<file path="src/rtl/sprite_compositor.sv">
// Single-sprite pixel source for the VGA timing generator: turns look-ahead coordinates into an RGB222
// pixel one cycle later, with colour-key transparency and tear-free position updates at vertical blanking.
module sprite_compositor #(
    parameter int          SPR_W     = 32,
    parameter int          SPR_H     = 32,
    parameter int          H_ACTIVE  = 800,
    parameter int          V_ACTIVE  = 600,
    parameter logic [5:0]  BG_COLOR  = 6'b000110,
    parameter logic [5:0]  KEY_COLOR = 6'b110011
) (
    input  logic                              clk,
    input  logic                              rst,
    input  logic                              en,
    input  logic [10:0]                       nextH,
    input  logic [9:0]                        nextV,
    input  logic                              nextActive,
    output logic [5:0]                        pixel,
    input  logic [10:0]                       pos_x,
    input  logic [9:0]                        pos_y,
    input  logic                              pos_valid,
    output logic                              pos_ready,
    output logic [$clog2(SPR_W*SPR_H)-1:0]    spr_addr,
    input  logic [5:0]                        spr_data,
    output logic                              frame_tick
);

    localparam int CW = $clog2(SPR_W);
    localparam int RW = $clog2(SPR_H);

    logic [10:0]   act_x_q, act_x_d;
    logic [9:0]    act_y_q, act_y_d;
    logic [10:0]   shd_x_q, shd_x_d;
    logic [9:0]    shd_y_q, shd_y_d;
    logic          pend_q, pend_d;
    logic          in_spr_q, in_spr_d;
    logic          vis_q, vis_d;
    logic          tick_q, tick_d;

    logic          apply_s;
    logic          accept_s;
    logic          in_spr_s;
    logic [11:0]   x_end_s;
    logic [10:0]   y_end_s;
    logic [CW-1:0] dh_s;
    logic [RW-1:0] dv_s;

    // Extended-width sprite extents so a sprite at the screen edge cannot wrap the compare.
    assign x_end_s  = {1'b0, act_x_q} + 12'(SPR_W);
    assign y_end_s  = {1'b0, act_y_q} + 11'(SPR_H);
    assign in_spr_s = nextActive
                    & (nextH >= act_x_q) & ({1'b0, nextH} < x_end_s)
                    & (nextV >= act_y_q) & ({1'b0, nextV} < y_end_s);

    // Only the low bits of the offsets address the ROM, so the subtraction is done at that width.
    assign dh_s     = nextH[CW-1:0] - act_x_q[CW-1:0];
    assign dv_s     = nextV[RW-1:0] - act_y_q[RW-1:0];
    assign spr_addr = {dv_s, dh_s};

    assign apply_s    = en & (nextH == 11'd0) & (nextV == 10'(V_ACTIVE));
    assign accept_s   = pos_valid & ~pend_q;
    assign pos_ready  = ~pend_q;
    assign frame_tick = tick_q;

    // Next-state: shadow capture, blanking-time apply, and per-pixel flags.
    always_comb begin
        act_x_d  = act_x_q;
        act_y_d  = act_y_q;
        shd_x_d  = shd_x_q;
        shd_y_d  = shd_y_q;
        pend_d   = pend_q;
        in_spr_d = in_spr_q;
        vis_d    = vis_q;
        tick_d   = 1'b0;
        if (apply_s && pend_q) begin
            act_x_d = shd_x_q;
            act_y_d = shd_y_q;
            pend_d  = 1'b0;
            tick_d  = 1'b1;
        end else if (accept_s) begin
            shd_x_d = pos_x;
            shd_y_d = pos_y;
            pend_d  = 1'b1;
        end else begin
            pend_d  = pend_q;
        end
        if (en) begin
            in_spr_d = in_spr_s;
            vis_d    = nextActive;
        end else begin
            in_spr_d = in_spr_q;
            vis_d    = vis_q;
        end
    end

    // State register with synchronous active-low reset parking the sprite off-screen.
    always_ff @(posedge clk) begin
        if (!rst) begin
            act_x_q  <= 11'(H_ACTIVE);
            act_y_q  <= 10'(V_ACTIVE);
            shd_x_q  <= 11'd0;
            shd_y_q  <= 10'd0;
            pend_q   <= 1'b0;
            in_spr_q <= 1'b0;
            vis_q    <= 1'b0;
            tick_q   <= 1'b0;
        end else begin
            act_x_q  <= act_x_d;
            act_y_q  <= act_y_d;
            shd_x_q  <= shd_x_d;
            shd_y_q  <= shd_y_d;
            pend_q   <= pend_d;
            in_spr_q <= in_spr_d;
            vis_q    <= vis_d;
            tick_q   <= tick_d;
        end
    end

    // Output mux; spr_data arrives this cycle from the ROM read issued last cycle.
    always_comb begin
        pixel = 6'd0;
        if (!vis_q) begin
            pixel = 6'd0;
        end else if (in_spr_q && (spr_data != KEY_COLOR)) begin
            pixel = spr_data;
        end else begin
            pixel = BG_COLOR;
        end
    end

endmodule

</file>
<file path="config.mk">
export PLATFORM = asap7
export DESIGN_NAME = sprite_compositor
export DESIGN_NICKNAME = d
export VERILOG_FILES = /design/src/rtl/sprite_compositor.sv
export SDC_FILE = /design/constraint.sdc
export NUM_CORES = 1
export LEC_CHECK = 0
export BUFFER_PORTS_ARGS = -buffer_cell BUFx3_ASAP7_75t_R
export CAP_MARGIN = 25
export CORE_UTILIZATION = 30
export CORNER = TC
export DETAILED_ROUTE_END_ITERATION = 10
export PLACE_DENSITY = 0.58
export SLEW_MARGIN = 10
export SYNTH_ARGS = -nofsm -noshare
export SYNTH_HDL_FRONTEND = slang
export SYNTH_SLANG_ARGS = --single-unit
</file>
<file path="constraint.sdc">
# times in ps, capacitances in fF
create_clock -name clk -period 930 [get_ports clk]
set_input_delay 46.5 -clock clk [delete_from_list [all_inputs] [get_ports clk]]
set_output_delay 46.5 -clock clk [all_outputs]
set_load 10 [all_outputs]
</file>
After elaboration in Yosys (flattened, before gate mapping)
Cells that the tools add are included.
- logic and storage cells: 36
- bits in registers: 46
- output and inout port bits: 18
- bits of input ports: 53
- reduce and logical (&&, ||, !) cells: 5
- magnitude comparators: 4
- bitwise operators: 10
- equal/unequal tests: 2
- mux-type cells: 3
- $add $sub $neg: 4
- operators by type and width (kind ; number):
    $add 11x6->12 const B ; 1
    $lt 11x12->1 ; 1
    $mux 6 ; 2
    $add 10x6->11 const B ; 1
    $ge 11x11->1 ; 1
    $logic_not 11->1 ; 1
    $lt 10x11->1 ; 1
    $eq 10x10->1 const B ; 1
    $ge 10x10->1 ; 1
    $sub 5x5->5 ; 2
    $and 1x1->1 ; 7
    $ne 6x6->1 const B ; 1
    $not 1->1 ; 3
    $logic_and 1x1->1 ; 2
    $reduce_and 2->1 ; 1
    $reduce_or 2->1 ; 1
    $mux 1 ; 1

Logic depth before layout (Yosys ltp)
Gate-level depths: netlist of the first run.
- word-level depth: 6
- gate-level depth with buffers: 13
- depth with buffers taken out: 13

Least setup slack after synthesis of the first run
OpenSTA, ideal clock, no wires.
- kind: reg-to-output
- from: register act_x_q[0]
- to: output port spr_addr[3]
- buffers on the path: 0
- setup slack: 502.8 ps
- stages on the path, launching flop included: 7
- data required time: 883.5 ps
- arrival time: 380.7 ps
- cells stage by stage: DFFHQNx1 -> NOR2x1 -> FAx1 -> INVx1 -> FAx1 -> INVx1 -> FAx1
- word-level cells in the longest chain between the ends: 1
- ends and longest elaborated chain (element ; line ; RTL):
    from (decl) ; 30 ; logic [10:0] act_x_q, act_x_d;
    from (signal assigned) ; 98 ; act_x_q <= 11'(H_ACTIVE);
    from (signal assigned) ; 107 ; act_x_q <= act_x_d;
    $sub 5x5->5 ; 55 ; assign dh_s = nextH[CW-1:0] - act_x_q[CW-1:0];
    to (decl) ; 22 ; output logic [$clog2(SPR_W*SPR_H)-1:0] spr_addr,
No other way between the ends.

Final worst setup path of the first run
- from: register act_x_q[0]
- to: output port spr_addr[4]
The elaborated chain is that of the path after synthesis.

==> results of run 1 <==
-- path summary, 6_finish.rpt --
check	end	from	cells after the start
worst max-delay path	spr_addr[4]	act_x_q[0]	9
worst min-delay path	shd_y_q[0]	pos_y[0]	2
worst max register to register	in_spr_q	act_x_q[0]	13
worst min register to register	act_x_q[5]	shd_x_q[5]	2
-- synth_stat cells, types with 7 or more instances --
master / n
DFFHQNx1: 46
NOR2x1: 12
OA211x2: 42
OAI21x1: 7
NAND2x1: 43
OA21x2: 11
AO21x1: 11
INVx1: 37
XNOR2x2: 12
MAJx2: 11
BUFx2: 14
AND2x2: 10
-- worst max-delay path: stages (launching register included) --
cell	delay (ps)
DFFHQNx1	66
NOR2x1	21
FAx1	27
INVx1	19
FAx1	31
INVx1	20
FAx1	36
XNOR2x2	45
XNOR2x2	29
BUFx3	30
-- layer usage --
layer,GRT usage (%),vias to the layer above,wire length (um)
M5,2.285,0,37
M1,-,1183,-
M2,13.16,1541,347
M3,10.05,148,366
M6,0,0,0
M4,1.877,40,69
M7,0,-,0
-- logic make-up (layout without fill, tap and decap cells) --
group,after synthesis,after routing
compound gates,86,86
xor+xnor,16,16
fa+ha+maj,16,16
buf+inv,55,117
flops,46,46
simple gates,90,90
-- through the flow --
step	setup slack, ps	total power [uW]	instance area, um^2
finish	497.8	133.9	48.17
global route	478.3	137.7	48.17
CTS	494.4	134.9	48.17
detailed placement	514.5	90.19	46.92
global placement	516.2	90.08	46.92
floorplan	502.8	80.89	39.66
-- flip-flops by register name, indices dropped and copies added (netlist names) --
name        cells
frame_tick      1
in_spr_q        1
pend_q          1
shd_y_q        10
act_x_q        11
vis_q           1
shd_x_q        11
act_y_q        10
-- cell type report --
cell class / instances / share of cell area, %
Inverter: 38 / 3.481
Tap cell: 84 / 5.085
Multi-Input combinational cell: 208 / 48.09
Clock buffer: 7 / 2.391
Clock inverter: 1 / 0.2119
Sequential cell: 46 / 27.85
Timing Repair Buffer: 71 / 12.89
-- power breakdown --
group | total [uW] | leakage (uW) | internal (uW) | switching, uW
registers | 62.7 | 0.0102 | 60.8 | 1.90
clock network | 46.3 | 0.00175 | 25.6 | 20.7
logic | 24.9 | 0.0312 | 12.6 | 12.3
==> reports/results.ini, run 1 <==
[critical_path]
critPathCaptureType = output pin
cp_max_fo = 3
regToRegSetupSlack_ps = 515
cp.required_ps = 884
crit_arrival_ps = 386
start_kind = flop
criticalPathCategory = reg2out

[timing]
finalHoldViolCount = 0
slew_violations = 0
fin_crit_ps = 432.2
final.setup_skew_ps = 3.763
max_slew_margin_pct = 45.64
rsz0062_at_grt = no
timing.fmax_mhz = 2314
tightest_slew_ps = 173.9
whs_ps = 13.78
fin_crit_sh_pct = 46.47
fin_tns_setup_ps = 0
finalSetupViolCount = 0

[synthesis]
synth_top_cell_area_share_pct = 33.82
synth_top_area_cell = DFFHQNx1
synth_fp_nets = 367
synth-compound-area-share_pct = 25.22
synthAdderAreaFrac_pct = 6.213
yosysWarnings = 1
yosys.cell_types.count = 31
synth.area.top_cells = DFFHQNx1 34%, OA211x2 12%, NAND2x1 9.5%
syn-cell-area_um2 = 39.66
synth-seq-cells = 46
ys_seq_area_share_pct = 33.82
avgSynthCellArea_um2 = 0.1283
yosys.area_share.simple_pct = 20.51
ys.flop_type = DFFHQNx1
syn_inst = 309
synth_xor_area_share_pct = 6.471
synth_comb_area_leader = compound AO/OA/AOI/OAI gates
async_flop_share_pct = 0

[cts]
cts_resized = 0
path_clk_slew_ps = 29
tritoncts = built
root_buffer = BUFx4
htree_levels = 2
cts.sinks = 46
cts_setup_buffers = 0
ctsLongestPathBuffers = 2
cts_buffers = 5
hold_buffers = 0
clk_latency_ps = 59

[pwr]
power_density_nw_per_um2 = 2779
ir_drop_uv = 912.7
p_leak_uw = 0.04318

[floorplanning]
rows = 42
ios = 71
die_w_um = 13.50
initial_utilization_pct = 30.55
die_area_um2 = 182.2
die_h_um = 13.50
core-area_um2 = 129.8

[drt]
first_iter_violations = 73
antenna_left = 0
wirelength_um = 820
num_vias = 2912
viasPerCell = 6.400
drc = 0
wl_per_cell_um = 1.802
drt_pass1_iterations = 2

[global_route]
grt_pass1_vias = 2711
gr-total-overflow = 0
grtUsageTotal_pct = 5.564
grt_pass1_wl_mm = 1.273
grt_start_max_net_pins = 48

[place]
gp_congestion = 0.5551
io_buffer_count = 70
dp_cells = 447
hpwlAfterDp_um = 629.4

[layout]
fin_nets = 428
fin_util_pct = 37.11
seqCellArea_um2 = 13.41
multi_input_area_um2 = 23.17
final_cell_mix = 71 x BUFx3, 46 x DFFHQNx1, 43 x NAND2x1, 42 x OA211x2, 37 x INVx1
final_common_cell = BUFx3
fin_cells = 455
drive_gt1_share_pct = 48.52
areaGrowthSynthToFinish_pct = 21.47
diodes = 0
fillers = 666

[run]
maxCapViolCount = 0

[outcome]
status = finished, final reports clean

[min_path]
holdCritPathClass = in2reg

No activity file was read; power rests on OpenSTA's default activity.
==> run 2: changes to the inputs <==
==> constraint.sdc (replaced) <==
# times in ps, capacitances in fF
create_clock -name clk -period 400 [get_ports clk]
set_input_delay 20 -clock clk [delete_from_list [all_inputs] [get_ports clk]]
set_output_delay 20 -clock clk [all_outputs]
set_load 10 [all_outputs]
==> run 2 against run 1 <==
Against the previous run: clock skew is 0.73 ps higher; final cell count grew 6.2%; clock-buffer cell count is the same; die area unchanged; sequential power is 130% higher; highest routed layer unchanged.
==> reports/results.ini, run 2 (synthesis gave the netlist of run 1 again) <==
[outcome]
status = finished, final reports clean

[layout]
areaGrowthSynthToFinish_pct = 26.65
fin_nets = 456  ; +6.5%
final_cell_mix = 73 x BUFx3, 46 x DFFHQNx1, 43 x NAND2x1, 42 x OA211x2, 37 x INVx1
final_common_cell = BUFx3
diodes = 0  ; unchanged
final_area_um2 = 50.23  ; +4.3%
reg.largest.list = act_x_q x11, shd_x_q x11
fin_util_pct = 38.69  ; +1.6 points
drive_gt1_share_pct = 52.13  ; +3.6 points

[cts]
htree_levels = 2  ; unchanged
cts_setup_buffers = 0  ; unchanged
clk_latency_ps = 59  ; about the same
cts.sinks = 46  ; unchanged
ctsLongestPathBuffers = 2  ; unchanged
root_buffer = BUFx4
path_clk_slew_ps = 28  ; about the same
tritoncts = built
cts_buffers = 5  ; unchanged

[floorplanning]
initial_utilization_pct = 30.55  ; unchanged
core-area_um2 = 129.8  ; unchanged
die_w_um = 13.50  ; unchanged
die_h_um = 13.50  ; unchanged
rows = 42  ; unchanged
die_area_um2 = 182.2  ; unchanged
ios = 71  ; unchanged

[critical_path]
criticalPathCategory = reg2out
cp_common_cell = FAx1
r2r_start = act_x_q[0]
crit_arrival_ps = 377  ; -8 ps
cp.required_ps = 380  ; -503 ps
startpoint = act_x_q[0]
critPathCaptureType = output pin
crit_slowest_cell = DFFHQNx1
path_buf_inv = 4  ; +1
crit_family = buffers and inverters
cp_cell_sequence = NOR2x1 -> FAx1 -> INVx1 -> FAx1 -> INVx1 -> FAx1 -> BUFx3 -> XNOR2x2 -> XNOR2x2 -> BUFx6f
start_kind = flop
cp_slowest_stage_delay_ps = 61  ; -6 ps
cp_max_fo = 2  ; -1

[drt]
dr_wl_m4_um = 65  ; -5.8%
route.m3.wl_um = 370  ; +1.1%
wirelength_um = 823  ; +0.37%
drt_pass1_iterations = 5  ; +3
viasPerCell = 6.213  ; -2.9%
first_iter_violations = 102  ; +40%
num_vias = 3001  ; +3.1%
antenna_left = 0  ; unchanged
m2_length_um = 345  ; -0.58%
drc = 0  ; unchanged
wl_per_cell_um = 1.704  ; -5.5%

[timing]
fin_crit_sh_pct = 99.34
finalHoldViolCount = 0  ; unchanged
tightest_slew_ps = 126.9  ; -47.01 ps
whs_ps = 5.073  ; -8.708 ps
fin_crit_ps = 397.4
slew_violations = 0  ; unchanged
final.setup_skew_ps = 4.494  ; +0.7310 ps
max_slew_margin_pct = 60.33  ; +15 points
timing.fmax_mhz = 2517
finalSetupViolCount = 0  ; unchanged
rsz0062_at_grt = yes
worst_slack_ps = 2.639  ; -495.2 ps
fin_tns_setup_ps = 0  ; unchanged

[place]
hpwlAfterDp_um = 634.3  ; +0.78%
pre_cts_ws_ps = -2.412  ; -516.9 ps
io_buffer_count = 70  ; unchanged
gp_congestion = 0.5531  ; -0.36%
dpl_cell_area_um2 = 47.33  ; +0.87%

[pwr]
ir_drop_uv = 2266  ; +150%
pwr-share-comb_pct = 20.4  ; +1.8 points
power.internal_uw = 224.7  ; +130%
p_leak_uw = 0.04566  ; +5.7%
netSwitchingPower_uw = 80.42  ; +130%
power_density_nw_per_um2 = 6076  ; +120%
seq_power_share_pct = 47.8  ; +1.0 points
pwr-share-clk_pct = 31.9  ; -2.7 points
swShare_pct = 26.35  ; +0.32 points

[min_path]
holdCritPathClass = in2reg
min_from = pos_y[3]

[global_route]
grt_start_max_net_pins = 48  ; unchanged
gr-total-overflow = 0  ; unchanged
grtUsageTotal_pct = 5.570  ; +0.0065 points
grt_pass1_vias = 2747  ; +1.3%
grt_pass1_wl_mm = 1.285  ; +0.94%

[run]
maxCapViolCount = 0  ; unchanged

[run 2: cell types whose count changed in the layout (fill, tap and decap cells not counted), sizes merged]
cell  change
BUF      +28
[run 2: repair_timing]
| action | 4_1_cts | 5_1_grt |
|---|---|---|
| pin swaps | 1 | 0 |
| hold buffers | 24 | 0 |
| resized for setup | 2 | 0 |
| endpoints found under the hold margin | 24 | 0 |
| setup endpoints to repair | 2 | 2 |
[run 2: final cells by class]
class                      instances  area, um^2
fill                             662       79.59
clock inverter                     1     0.07290
multi-input combinational        208       23.17
timing repair buffer              99       8.427
tap                               84       2.449
clock buffer                       7       1.021
inverter                          38       1.677
sequential                        46       13.41
[run 2: metal layers]
layer / vias to the layer above / part of all wire (%) / track usage (%)
M7: - / 0 / 0
M6: 0 / 0 / 0
M5: 0 / 5.0 / 2.308
M4: 41 / 7.9 / 2.031
M3: 142 / 45 / 10.12
M2: 1579 / 42 / 12.95
M1: 1239 / - / -
[run 2: through the flow]
stage	instances	total power, uW
after floorplan	309	188.0
after global placement	451	209.4
after detailed placement	451	209.6
after CTS	483	306.8
after global routing	483	313.8
final	483	305.2
[run 2: tightest hold or removal path, stage by stage]
cell	delay [ps]
BUFx2	15
BUFx3	16
OA211x2	30
[run 2: path summary, 6_finish.rpt]
kind	cells past startpoint	to	slack, ps
worst max register to register	13	in_spr_q	5
worst max-delay path	10	spr_addr[4]	3
worst min register to register	2	act_x_q[9]	62
worst min-delay path	3	shd_y_q[3]	5
[run 2: power by group through the flow]
stage / clock network, uW / registers, uW / logic (uW)
after global placement: 0 / 152 / 57.8
after CTS: 98.4 / 146 / 62.6
after global routing: 103 / 146 / 64.8
after floorplan: 0 / 152 / 36.2
final: 97.3 / 146 / 62.1
after detailed placement: 0 / 152 / 58.1
==> run 3: changes to the inputs <==
--- a/config.mk
+++ b/config.mk
@@ -5,12 +5,12 @@
 export SDC_FILE = /design/constraint.sdc
 export NUM_CORES = 1
 export LEC_CHECK = 0
-export BUFFER_PORTS_ARGS = -buffer_cell BUFx3_ASAP7_75t_R
+export BUFFER_PORTS_ARGS = -buffer_cell BUFx2_ASAP7_75t_R
 export CAP_MARGIN = 25
-export CORE_UTILIZATION = 30
+export CORE_UTILIZATION = 51
 export CORNER = TC
 export DETAILED_ROUTE_END_ITERATION = 10
-export PLACE_DENSITY = 0.58
+export PLACE_DENSITY = 0.84
 export SLEW_MARGIN = 10
 export SYNTH_ARGS = -nofsm -noshare
 export SYNTH_HDL_FRONTEND = slang
==> run 3 against run 2 <==
Against the previous run: die area decreased by 36%; global-route usage up 2.7 points; critical endpoint is now in_spr_q; the flow now finishes with violations (negative setup slack); final cell count decreased by 3.7%; sequential share of layout area up 1.1 points.
==> reports/results.ini, run 3 (synthesis gave the netlist of run 1 again) <==
[timing]
fin_tns_setup_ps = -0.7995  ; -0.7995 ps
tightest_slew_ps = 180.9  ; +53.93 ps
max_slew_margin_pct = 43.48  ; -17 points
finalHoldViolCount = 0  ; unchanged
fin_crit_sh_pct = 100.2  ; +0.86 points
rsz0062_at_grt = yes
finalSetupViolCount = 1  ; +1
worst_slack_ps = -0.7995  ; -3.439 ps
whs_ps = 4.188  ; -0.8856 ps
fin_crit_ps = 400.8  ; +3.439 ps
timing.fmax_mhz = 2495  ; -0.86%
final.setup_skew_ps = 5.711  ; +1.217 ps
slew_violations = 0  ; unchanged

[place]
hpwlAfterDp_um = 563.1  ; -11%
io_buffer_count = 70  ; unchanged
pre_cts_ws_ps = 2.209  ; +4.622 ps
gp_congestion = 0.5615  ; +1.5%

[layout]
reg.largest.list = act_x_q x11, shd_x_q x11
fin_nets = 458  ; +0.44%
areaGrowthSynthToFinish_pct = 21.84
final_common_cell = BUFx2
drive_gt1_share_pct = 52.37  ; +0.24 points
final_cell_mix = 100 x BUFx2, 46 x DFFHQNx1, 43 x NAND2x1, 42 x OA211x2, 37 x INVx1
diodes = 0  ; unchanged

[critical_path]
criticalPathCategory = reg2reg
r2r_start = act_x_q[0]
cp.required_ps = 443  ; +63 ps
crit_arrival_ps = 444  ; +67 ps
start_kind = flop
critPathCaptureType = flop
cp_max_fo = 2  ; unchanged
startpoint = act_x_q[0]

[drt]
antenna_left = 0  ; unchanged
viasPerCell = 6.553  ; +5.5%
first_iter_violations = 60  ; -41%
wl_per_cell_um = 1.647  ; -3.3%
wirelength_um = 766  ; -6.9%
drc = 0  ; unchanged
drt_pass1_iterations = 3  ; -2
num_vias = 3047  ; +1.5%

[cts]
cts.sinks = 46  ; unchanged
htree_levels = 2  ; unchanged
ctsLongestPathBuffers = 2  ; unchanged
root_buffer = BUFx2
clk_latency_ps = 57  ; -2 ps
cts_buffers = 5  ; unchanged
tritoncts = built
path_clk_slew_ps = 45  ; +17 ps
cts_setup_buffers = 0  ; unchanged

[floorplanning]
die_area_um2 = 117.0  ; -36%
core-area_um2 = 75.58  ; -42%
die_w_um = 10.82  ; -20%
die_h_um = 10.82  ; -20%
rows = 32  ; -24%
ios = 71  ; unchanged
initial_utilization_pct = 52.47  ; +22 points

[outcome]
status = finished, violations left
violations = negative setup slack

[global_route]
grt_busiest_layer = M2
grtUsageTotal_pct = 8.255  ; +2.7 points
m4_usage_pct = 3.316  ; +1.3 points
grt_pass1_vias = 2932  ; +6.7%
m3_usage_pct = 16.14  ; +6.0 points
gr-total-overflow = 0  ; unchanged
grt.m2_usage_pct = 17.67  ; +4.7 points
grt_start_max_net_pins = 48  ; unchanged
grt_pass1_wl_mm = 1.244  ; -3.2%

[min_path]
min_from = pos_x[0]
holdCritPathClass = in2reg

[pwr]
power_density_nw_per_um2 = 5573  ; -8.3%
ir_drop_uv = 1668  ; -26%
p_leak_uw = 0.04245  ; -7.0%

[run]
maxCapViolCount = 0  ; unchanged

## run 3: repair_timing
| item | 4_1_cts | 5_1_grt |
|---|---|---|
| hold buffers | 25 | 1 |
| endpoints found under the setup margin | 2 | 2 |
| gates resized for setup | 3 | 0 |
| endpoints found under the hold margin | 24 | 1 |
| pin swaps | 3 | 4 |
## run 3: worst max-delay path, cell delays in order (launching register included)
cell and delay [ps]:
DFFHQNx1 64, NOR2x1 18, FAx1 20, INVx1 17, FAx1 23, INVx1 19
FAx1 26, MAJx2 35, MAJx2 29, OA21x2 23, AO221x1 30, AO222x2 41
AOI221x1 16, AO32x1 25
## run 3: final timing paths
check        cells past startpoint          to  slack, ps
min                              3  shd_x_q[0]          4
max                             13    in_spr_q       -0.8
max reg2reg                     13    in_spr_q       -0.8
min reg2reg                      2  act_y_q[9]         60
## run 3: metal layers
metal | up-vias | routed length [um]
M3 | 160 | 357
M5 | 0 | 35
M2 | 1616 | 291
M6 | 0 | 0
M7 | - | 0
M1 | 1243 | -
M4 | 28 | 82
## run 3: power breakdown
part | internal [uW] | switching, uW | leakage [uW]
clock network | 19.5 | 46.0 | 0.000631
registers | 141 | 4.37 | 0.0102
logic | 28.7 | 29.7 | 0.0316
## run 3: layout make-up
type | instances | area [um^2]
flip-flops and latches | 46 | 13.41
multi-input cells | 208 | 23.17
fillers | 407 | 27.26
clock buffers | 6 | 0.4811
repair buffers | 101 | 7.567
well taps | 64 | 1.866
clock inverters | 2 | 0.1458
inverters | 38 | 1.677
## run 3: per-stage QoR
step | instance area [um^2] | utilization (%) | total power [uW] | cells
2_1_floorplan | 39.66 | - | 188.0 | 309
3_3_place_gp | 45.72 | 60.49 | 204.8 | 431
3_5_place_dp | 45.72 | 60.49 | 205.1 | 431
4_1_cts | 48.25 | 63.83 | 269.2 | 464
5_1_grt | 48.32 | 63.93 | 275.7 | 465
6_report | 48.32 | 63.93 | 269.3 | 465
